$ cat src/rtl/conv_mac_if.sv
// conv_mac_if: control, memory-read, multiplier and result signals of the convolution sequencer
interface conv_mac_if #(
    parameter int IMG_W = 4,
    parameter int FLT_W = 3,
    parameter int DW    = 4,
    parameter int PW    = 8,
    parameter int ACC_W = 12
);
    localparam int OUT_W = IMG_W - FLT_W + 1;
    localparam int IAW   = $clog2(IMG_W * IMG_W);
    localparam int FAW   = $clog2(FLT_W * FLT_W);
    localparam int OAW   = $clog2(OUT_W * OUT_W);

    logic             start;
    logic             busy;
    logic             done;
    logic             mem_re;
    logic [IAW-1:0]   img_addr;
    logic [DW-1:0]    img_rdata;
    logic [FAW-1:0]   flt_addr;
    logic [DW-1:0]    flt_rdata;
    logic             mul_start;
    logic [DW-1:0]    mul_a;
    logic [DW-1:0]    mul_b;
    logic [PW-1:0]    mul_p;
    logic             out_valid;
    logic [OAW-1:0]   out_addr;
    logic [ACC_W-1:0] out_data;

    modport master (
        input  start, img_rdata, flt_rdata, mul_p,
        output busy, done, mem_re, img_addr, flt_addr, mul_start, mul_a, mul_b,
               out_valid, out_addr, out_data
    );

    modport slave (
        output start, img_rdata, flt_rdata, mul_p,
        input  busy, done, mem_re, img_addr, flt_addr, mul_start, mul_a, mul_b,
               out_valid, out_addr, out_data
    );
endinterface

$ cat src/rtl/conv_mac_controller.sv
// conv_mac_controller: sequences one stride-1 convolution layer through a shared multiplier
module conv_mac_controller #(
    parameter int IMG_W = 4,
    parameter int FLT_W = 3,
    parameter int DW    = 4,
    parameter int PW    = 8,
    parameter int ACC_W = 12
) (
    input logic        clk,
    input logic        rst_n,
    conv_mac_if.master bus
);
    localparam int OUT_W = IMG_W - FLT_W + 1;
    localparam int IAW   = $clog2(IMG_W * IMG_W);
    localparam int FAW   = $clog2(FLT_W * FLT_W);
    localparam int OAW   = $clog2(OUT_W * OUT_W);
    localparam int TW    = $clog2(FLT_W + 1);
    localparam int RW    = $clog2(OUT_W + 1);

    typedef enum logic [1:0] {IDLE, RUN, DRAIN, DONE} state_t;

    state_t           state, state_n;
    logic [TW-1:0]    tr, tc, tr_n, tc_n;
    logic [RW-1:0]    row, col, row_n, col_n;
    logic             vld;
    logic [ACC_W-1:0] acc, sum, out_data;
    logic [IAW-1:0]   img_addr, ia_n;
    logic [FAW-1:0]   flt_addr, fa_n;
    logic [OAW-1:0]   out_addr, oa;
    logic             out_valid;
    logic             last_tc, last_tap, last_col, last_pix;

    assign last_tc  = tc == TW'(FLT_W - 1);
    assign last_tap = last_tc && tr == TW'(FLT_W - 1);
    assign last_col = col == RW'(OUT_W - 1);
    assign last_pix = last_col && row == RW'(OUT_W - 1);
    assign sum      = acc + {{(ACC_W - PW){1'b0}}, bus.mul_p};
    assign ia_n     = IAW'((32'(row_n) + 32'(tr_n)) * IMG_W + 32'(col_n) + 32'(tc_n));
    assign fa_n     = FAW'(32'(tr_n) * FLT_W + 32'(tc_n));
    assign oa       = OAW'(32'(row) * OUT_W + 32'(col));

    // state and tap/pixel counters
    always_ff @(posedge clk or negedge rst_n) begin
        if (!rst_n) begin
            state <= IDLE;
            tr    <= '0;
            tc    <= '0;
            row   <= '0;
            col   <= '0;
        end else begin
            state <= state_n;
            tr    <= tr_n;
            tc    <= tc_n;
            row   <= row_n;
            col   <= col_n;
        end
    end

    // next state; tap counter walks the filter row-major, pixel counter advances on DRAIN
    always_comb begin
        state_n = state;
        tr_n    = tr;
        tc_n    = tc;
        row_n   = row;
        col_n   = col;
        case (state)
            IDLE: begin
                state_n = bus.start ? RUN : IDLE;
                tr_n    = '0;
                tc_n    = '0;
                row_n   = '0;
                col_n   = '0;
            end
            RUN: begin
                state_n = last_tap ? DRAIN : RUN;
                tc_n    = last_tc ? '0 : tc + TW'(1);
                tr_n    = last_tc ? tr + TW'(1) : tr;
            end
            DRAIN: begin
                state_n = last_pix ? DONE : RUN;
                tr_n    = '0;
                tc_n    = '0;
                col_n   = last_col ? '0 : col + RW'(1);
                row_n   = last_pix ? '0 : (last_col ? row + RW'(1) : row);
            end
            default: begin
                state_n = IDLE;
                row_n   = '0;
                col_n   = '0;
            end
        endcase
    end

    // registered read addresses, one-cycle product valid, accumulator and result registers
    always_ff @(posedge clk or negedge rst_n) begin
        if (!rst_n) begin
            img_addr  <= '0;
            flt_addr  <= '0;
            vld       <= 1'b0;
            acc       <= '0;
            out_valid <= 1'b0;
            out_addr  <= '0;
            out_data  <= '0;
        end else begin
            img_addr  <= state_n == RUN ? ia_n : '0;
            flt_addr  <= state_n == RUN ? fa_n : '0;
            vld       <= state == RUN;
            acc       <= (state == RUN && vld) ? sum : '0;
            out_valid <= state == DRAIN;
            if (state == DRAIN) begin
                out_data <= sum;
                out_addr <= oa;
            end
        end
    end

    assign bus.busy      = state != IDLE;
    assign bus.done      = state == DONE;
    assign bus.mem_re    = state == RUN;
    assign bus.img_addr  = img_addr;
    assign bus.flt_addr  = flt_addr;
    assign bus.mul_start = vld;
    assign bus.mul_a     = DW'(bus.img_rdata);
    assign bus.mul_b     = DW'(bus.flt_rdata);
    assign bus.out_valid = out_valid;
    assign bus.out_addr  = out_addr;
    assign bus.out_data  = out_data;
endmodule

$ cat src/flat_wrapper.sv
// flat-port wrapper written by rule: the top's interface ports become plain ports
module conv_mac_controller_flat 
#(
    parameter int IMG_W = 4,
    parameter int FLT_W = 3,
    parameter int DW    = 4,
    parameter int PW    = 8,
    parameter int ACC_W = 12
)
  (clk, rst_n, bus_start, bus_img_rdata, bus_flt_rdata, bus_mul_p, bus_busy, bus_done, bus_mem_re, bus_img_addr, bus_flt_addr, bus_mul_start, bus_mul_a, bus_mul_b, bus_out_valid, bus_out_addr, bus_out_data);
  conv_mac_if #(.IMG_W(IMG_W), .FLT_W(FLT_W), .DW(DW), .PW(PW), .ACC_W(ACC_W)) bus_i ();
  input logic clk;
  input logic rst_n;
  input wire logic [$bits(bus_i.start)-1:0] bus_start;
  input wire logic [$bits(bus_i.img_rdata)-1:0] bus_img_rdata;
  input wire logic [$bits(bus_i.flt_rdata)-1:0] bus_flt_rdata;
  input wire logic [$bits(bus_i.mul_p)-1:0] bus_mul_p;
  output wire logic [$bits(bus_i.busy)-1:0] bus_busy;
  output wire logic [$bits(bus_i.done)-1:0] bus_done;
  output wire logic [$bits(bus_i.mem_re)-1:0] bus_mem_re;
  output wire logic [$bits(bus_i.img_addr)-1:0] bus_img_addr;
  output wire logic [$bits(bus_i.flt_addr)-1:0] bus_flt_addr;
  output wire logic [$bits(bus_i.mul_start)-1:0] bus_mul_start;
  output wire logic [$bits(bus_i.mul_a)-1:0] bus_mul_a;
  output wire logic [$bits(bus_i.mul_b)-1:0] bus_mul_b;
  output wire logic [$bits(bus_i.out_valid)-1:0] bus_out_valid;
  output wire logic [$bits(bus_i.out_addr)-1:0] bus_out_addr;
  output wire logic [$bits(bus_i.out_data)-1:0] bus_out_data;
  assign bus_i.start = bus_start;
  assign bus_i.img_rdata = bus_img_rdata;
  assign bus_i.flt_rdata = bus_flt_rdata;
  assign bus_i.mul_p = bus_mul_p;
  assign bus_busy = bus_i.busy;
  assign bus_done = bus_i.done;
  assign bus_mem_re = bus_i.mem_re;
  assign bus_img_addr = bus_i.img_addr;
  assign bus_flt_addr = bus_i.flt_addr;
  assign bus_mul_start = bus_i.mul_start;
  assign bus_mul_a = bus_i.mul_a;
  assign bus_mul_b = bus_i.mul_b;
  assign bus_out_valid = bus_i.out_valid;
  assign bus_out_addr = bus_i.out_addr;
  assign bus_out_data = bus_i.out_data;
  conv_mac_controller #(.IMG_W(IMG_W), .FLT_W(FLT_W), .DW(DW), .PW(PW), .ACC_W(ACC_W)) u_core (.clk(clk), .rst_n(rst_n), .bus(bus_i));
endmodule
$ cat config.mk
export PLATFORM = ihp-sg13g2
export DESIGN_NAME = conv_mac_controller_flat
export DESIGN_NICKNAME = d
export VERILOG_FILES = /design/src/rtl/conv_mac_if.sv /design/src/rtl/conv_mac_controller.sv /design/src/flat_wrapper.sv
export SDC_FILE = /design/constraint.sdc
export NUM_CORES = 1
export LEC_CHECK = 0
export ABC_AREA = 1
export BUFFER_PORTS_ARGS = -buffer_cell sg13g2_buf_2
export CAP_MARGIN = 10
export CORE_MARGIN = 25
export CORE_UTILIZATION = 40
export DETAILED_ROUTE_END_ITERATION = 8
export HOLD_SLACK_MARGIN = 0.12
export PLACE_DENSITY_LB_ADDON = 0.25
export SYNTH_ARGS = -nofsm -noshare
export SYNTH_HDL_FRONTEND = slang
export SYNTH_SLANG_ARGS = --single-unit
$ cat constraint.sdc
create_clock -name clk -period 1.32 [get_ports clk]
set_input_delay 0.264 -clock clk [delete_from_list [all_inputs] [get_ports clk]]
set_output_delay 0.264 -clock clk [all_outputs]
set_load 0.1 [all_outputs]
==> impl_metrics.tcl <==
set metrics [dict create \
    run_status "complete, but fails checks" \
    failed_checks "setup timing" \
    metal2_length_um 3770 \
    p_comb_frac 0.436 \
    vdd_ir_drop_max_v 0.0100 \
    critical_path.max_stage_delay_ns 0.19 \
    cp_top_family "simple AND/OR/NAND/NOR gates" \
    dr_total_vias 1651 \
    tap-cell-count 0 \
    final.setup.worst_slack_ns -0.0303 \
    grt_start_max_net_pins 9 \
    path_buf_inv 0 \
    clk_pin_slew_ns 0.05 \
    layout-drive-gt1-share 0.258 \
    die_height_um 149 \
    dr_wl_metal4_um 50 \
    syn_avg_cell_area_um2 16.8 \
    post_synth_xor_area_fraction 0.0630 \
    combinational_family_with_the_most_area_after_synthesis "simple AND/OR/NAND/NOR gates" \
    synthesis.yosys.warnings 1 \
    drc 0 \
    grt_pass1_wl_um 10400 \
    start_util 0.421 \
    detailed_place_hpwl_um 5280 \
    netlist_instances 233 \
    slowest_stage "dfrbpq_2" \
    area.growth.synth_to_final_pct 20.5 \
    worstSkewPairLatency_ns 0.23 \
    routed_wirelength_um 6660 \
    floorplan.die.width_um 149 \
    post_drt_via_cell_ratio 5.19 \
    total_power_mw 5.85 \
    globalRoute.totalOverflow 0 \
    placementRows 25 \
    yosys.cell_types.count 28 \
    clock_tree.buffer_depth 2 \
    finClkSkew_ns 0.00505 \
    holdWs_ns 0.272 \
    critPathCaptureType "flop" \
    drt-pass1-iter-count 4 \
    antenna_found_initial 0 \
    worstSetupStartpointType "flop" \
    cp_data_required_time_ns 1.44 \
    fin_crit_ns 1.35 \
    design.portCount 54 \
    post-place-cells 287 \
    drv.max_cap_violation_count 0 \
    r2r.worst_path.cells 15 \
    max_clock_freq_mhz 741 \
    crit_path_max_fanout 3 \
    fillerInstances 556 \
    tritoncts.num_buffers 9 \
    design.die.area_um2 22200 \
    synth.ff_latch_count 46 \
    grt_use_total 0.0432 \
    internal-power_mw 3.58 \
    report.final.hold_viol_count 0 \
    critical_path.most_common_cell "nand2_1" \
    p_leak_nw 308 \
    crit_path_cell_chain "nand2_2 > o21ai_1 > nand2_1 > nand2_2 > nand2_2 > nand3_1 > nand3_1 > nand2_1 > nand2_2 > nand2_2 > nand4_1 > nand2_1 > nand2_1 > nand2_1 > nand2_1" \
    layout_common_cells "dfrbpq_1, buf_1, buf_2, nand2_1, nor2_1" \
    post_drt_wl_per_cell_um 20.9 \
    drtAntennaViolNets 0 \
    worst_pin_slew_ns 0.222 \
    synth.cell_area_um2 3920 \
    setup_viol_count_final 2 \
    synth-simple-area-share 0.212 \
    power.density_cell_area_nw_per_um2 1240 \
    timing.max_slew.rel_slack 0.912 \
    detail_route.iter0.violations 72 \
    cts_tree "done" \
    metal3_length_um 2850 \
    cts_max_level 3 \
    cts_root_buf "buf_4" \
    net-switching-power_mw 2.27 \
    swShare 0.388 \
    numPortBuffers 37 \
    floorplan.core_area_um2 9300 \
    final_min_period_over_clock_period 1.02 \
    drv_slew 0 \
    drv_fanout 0 \
    gp_congestion 0.489 \
    fin_tns_setup_ns -0.0600 \
    critical_path_class "flop to flop" \
    timing.critical_path.arrival_ns 1.47 \
    grt_setup_unrepaired "yes" \
    hold_path_class "input pin to async pin" \
    number_of_global_route_vias_before_repair 1682 \
    clockPowerShare 0.103 \
    nNetsFinal 332 \
    ys_seq_area_frac 0.576 \
    synth_fp_nets 252 \
    timing.critical_path.depth 15 \
    mostFrequentLayoutCell "dfrbpq_1" \
    synth_compound_gate_area_share 0.0834 \
    timing.reg2reg.setup_slack_ns -0.03 \
    synth.mux.area_fraction 0.00463 \
    clock_sinks 46 \
    antenna_cells 0 \
    post_layout_nonfiller_instances 318 \
    power.sequential.fraction 0.461 \
]
==> area by class of cell <==
cell class / count / area [um2] / area share
clock inverters: 2 / 10.9 / 0.00231
clock buffers: 14 / 167 / 0.0354
repair buffers: 80 / 679 / 0.144
flip-flops and latches: 46 / 2260 / 0.479
multi-input cells: 152 / 1460 / 0.309
inverters: 24 / 145 / 0.0308
==> state kept, by name (all words and copies together) (netlist names), 2 cells and up <==
name and flops:
u_core.col 2, u_core.acc 12, u_core.bus.out_addr 2, u_core.tc 2, u_core.bus.img_addr 4, u_core.bus.flt_addr 4, u_core.bus.out_data 12, u_core.row 2
u_core.state 2, u_core.tr 2
==> cells by family after synthesis <==
logic type,Yosys count
XOR/XNOR,17
AO/OA/AOI/OAI,33
buffers and inverters,35
AND/OR/NAND/NOR,101
multiplexers,1
flip-flops,46
==> worst paths after layout <==
kind	from	to
worst max-delay path	u_core.acc[0]	u_core.bus.out_data[11]
worst min-delay path	rst_n	u_core.bus.flt_addr[2]
worst max register to register	u_core.acc[0]	u_core.bus.out_data[11]
worst min register to register	u_core.col[1]	u_core.bus.out_addr[1]
max in group asynchronous	rst_n	u_core.acc[2]
min in group clk	bus_start	u_core.state[0]
==> synthesized netlist by cell type (all sizes together) <==
cell type / count / area share
xnor2: 11 / 0.041
nand2: 39 / 0.077
nor2b: 6 / 0.015
dfrbpq: 46 / 0.58
nand3: 4 / 0.0093
or2: 4 / 0.010
nor2: 36 / 0.070
inv: 24 / 0.037
buf: 11 / 0.025
a21oi: 20 / 0.049
mux2: 1 / 0.0046
nand2b: 4 / 0.0093
xor2: 6 / 0.022
a21o: 2 / 0.0065
a22oi: 2 / 0.0055
o21ai: 8 / 0.019
a221oi: 1 / 0.0037
nand4: 4 / 0.011
nor3: 4 / 0.011
==> routing by layer <==
layer | vias to the layer above | GRT usage | part of all wire
Metal1 | 940 | - | -
Metal2 | 691 | 0.107 | 0.57
Metal5 | - | 0 | 0
Metal3 | 20 | 0.0699 | 0.43
Metal4 | 0 | 0.000209 | 0.0075
==> what timing repair did <==
item                                   4_1_cts  5_1_grt
hold buffers                                 0        0
setup endpoints to repair                    1       18
endpoints found under the hold margin        0        0
setup buffers                                0       16
pin swaps                                    0        8
gates resized for setup                      0       12
==> stage by stage <==
stage | worst slack, ns | instance area (um2) | util
after floorplan | -0.171 | 3930 | -
after global placement | -0.103 | 4390 | 0.472
after detailed placement | -0.144 | 4390 | 0.472
after CTS | -0.0177 | 4570 | 0.491
after global routing | -0.199 | 4720 | 0.507
final | -0.0303 | 4720 | 0.507
==> power by group through the flow <==
| stage | sequential, mW | clock [mW] | combinational, mW |
|---|---|---|---|
| global route | 2.74 | 0.683 | 2.78 |
| global placement | 2.71 | 0 | 2.47 |
| CTS | 2.70 | 0.624 | 2.50 |
| finish | 2.70 | 0.602 | 2.55 |
| floorplan | 3.58 | 0 | 1.07 |
| detailed placement | 2.72 | 0 | 2.49 |
No activity file was read; power rests on OpenSTA's default activity.
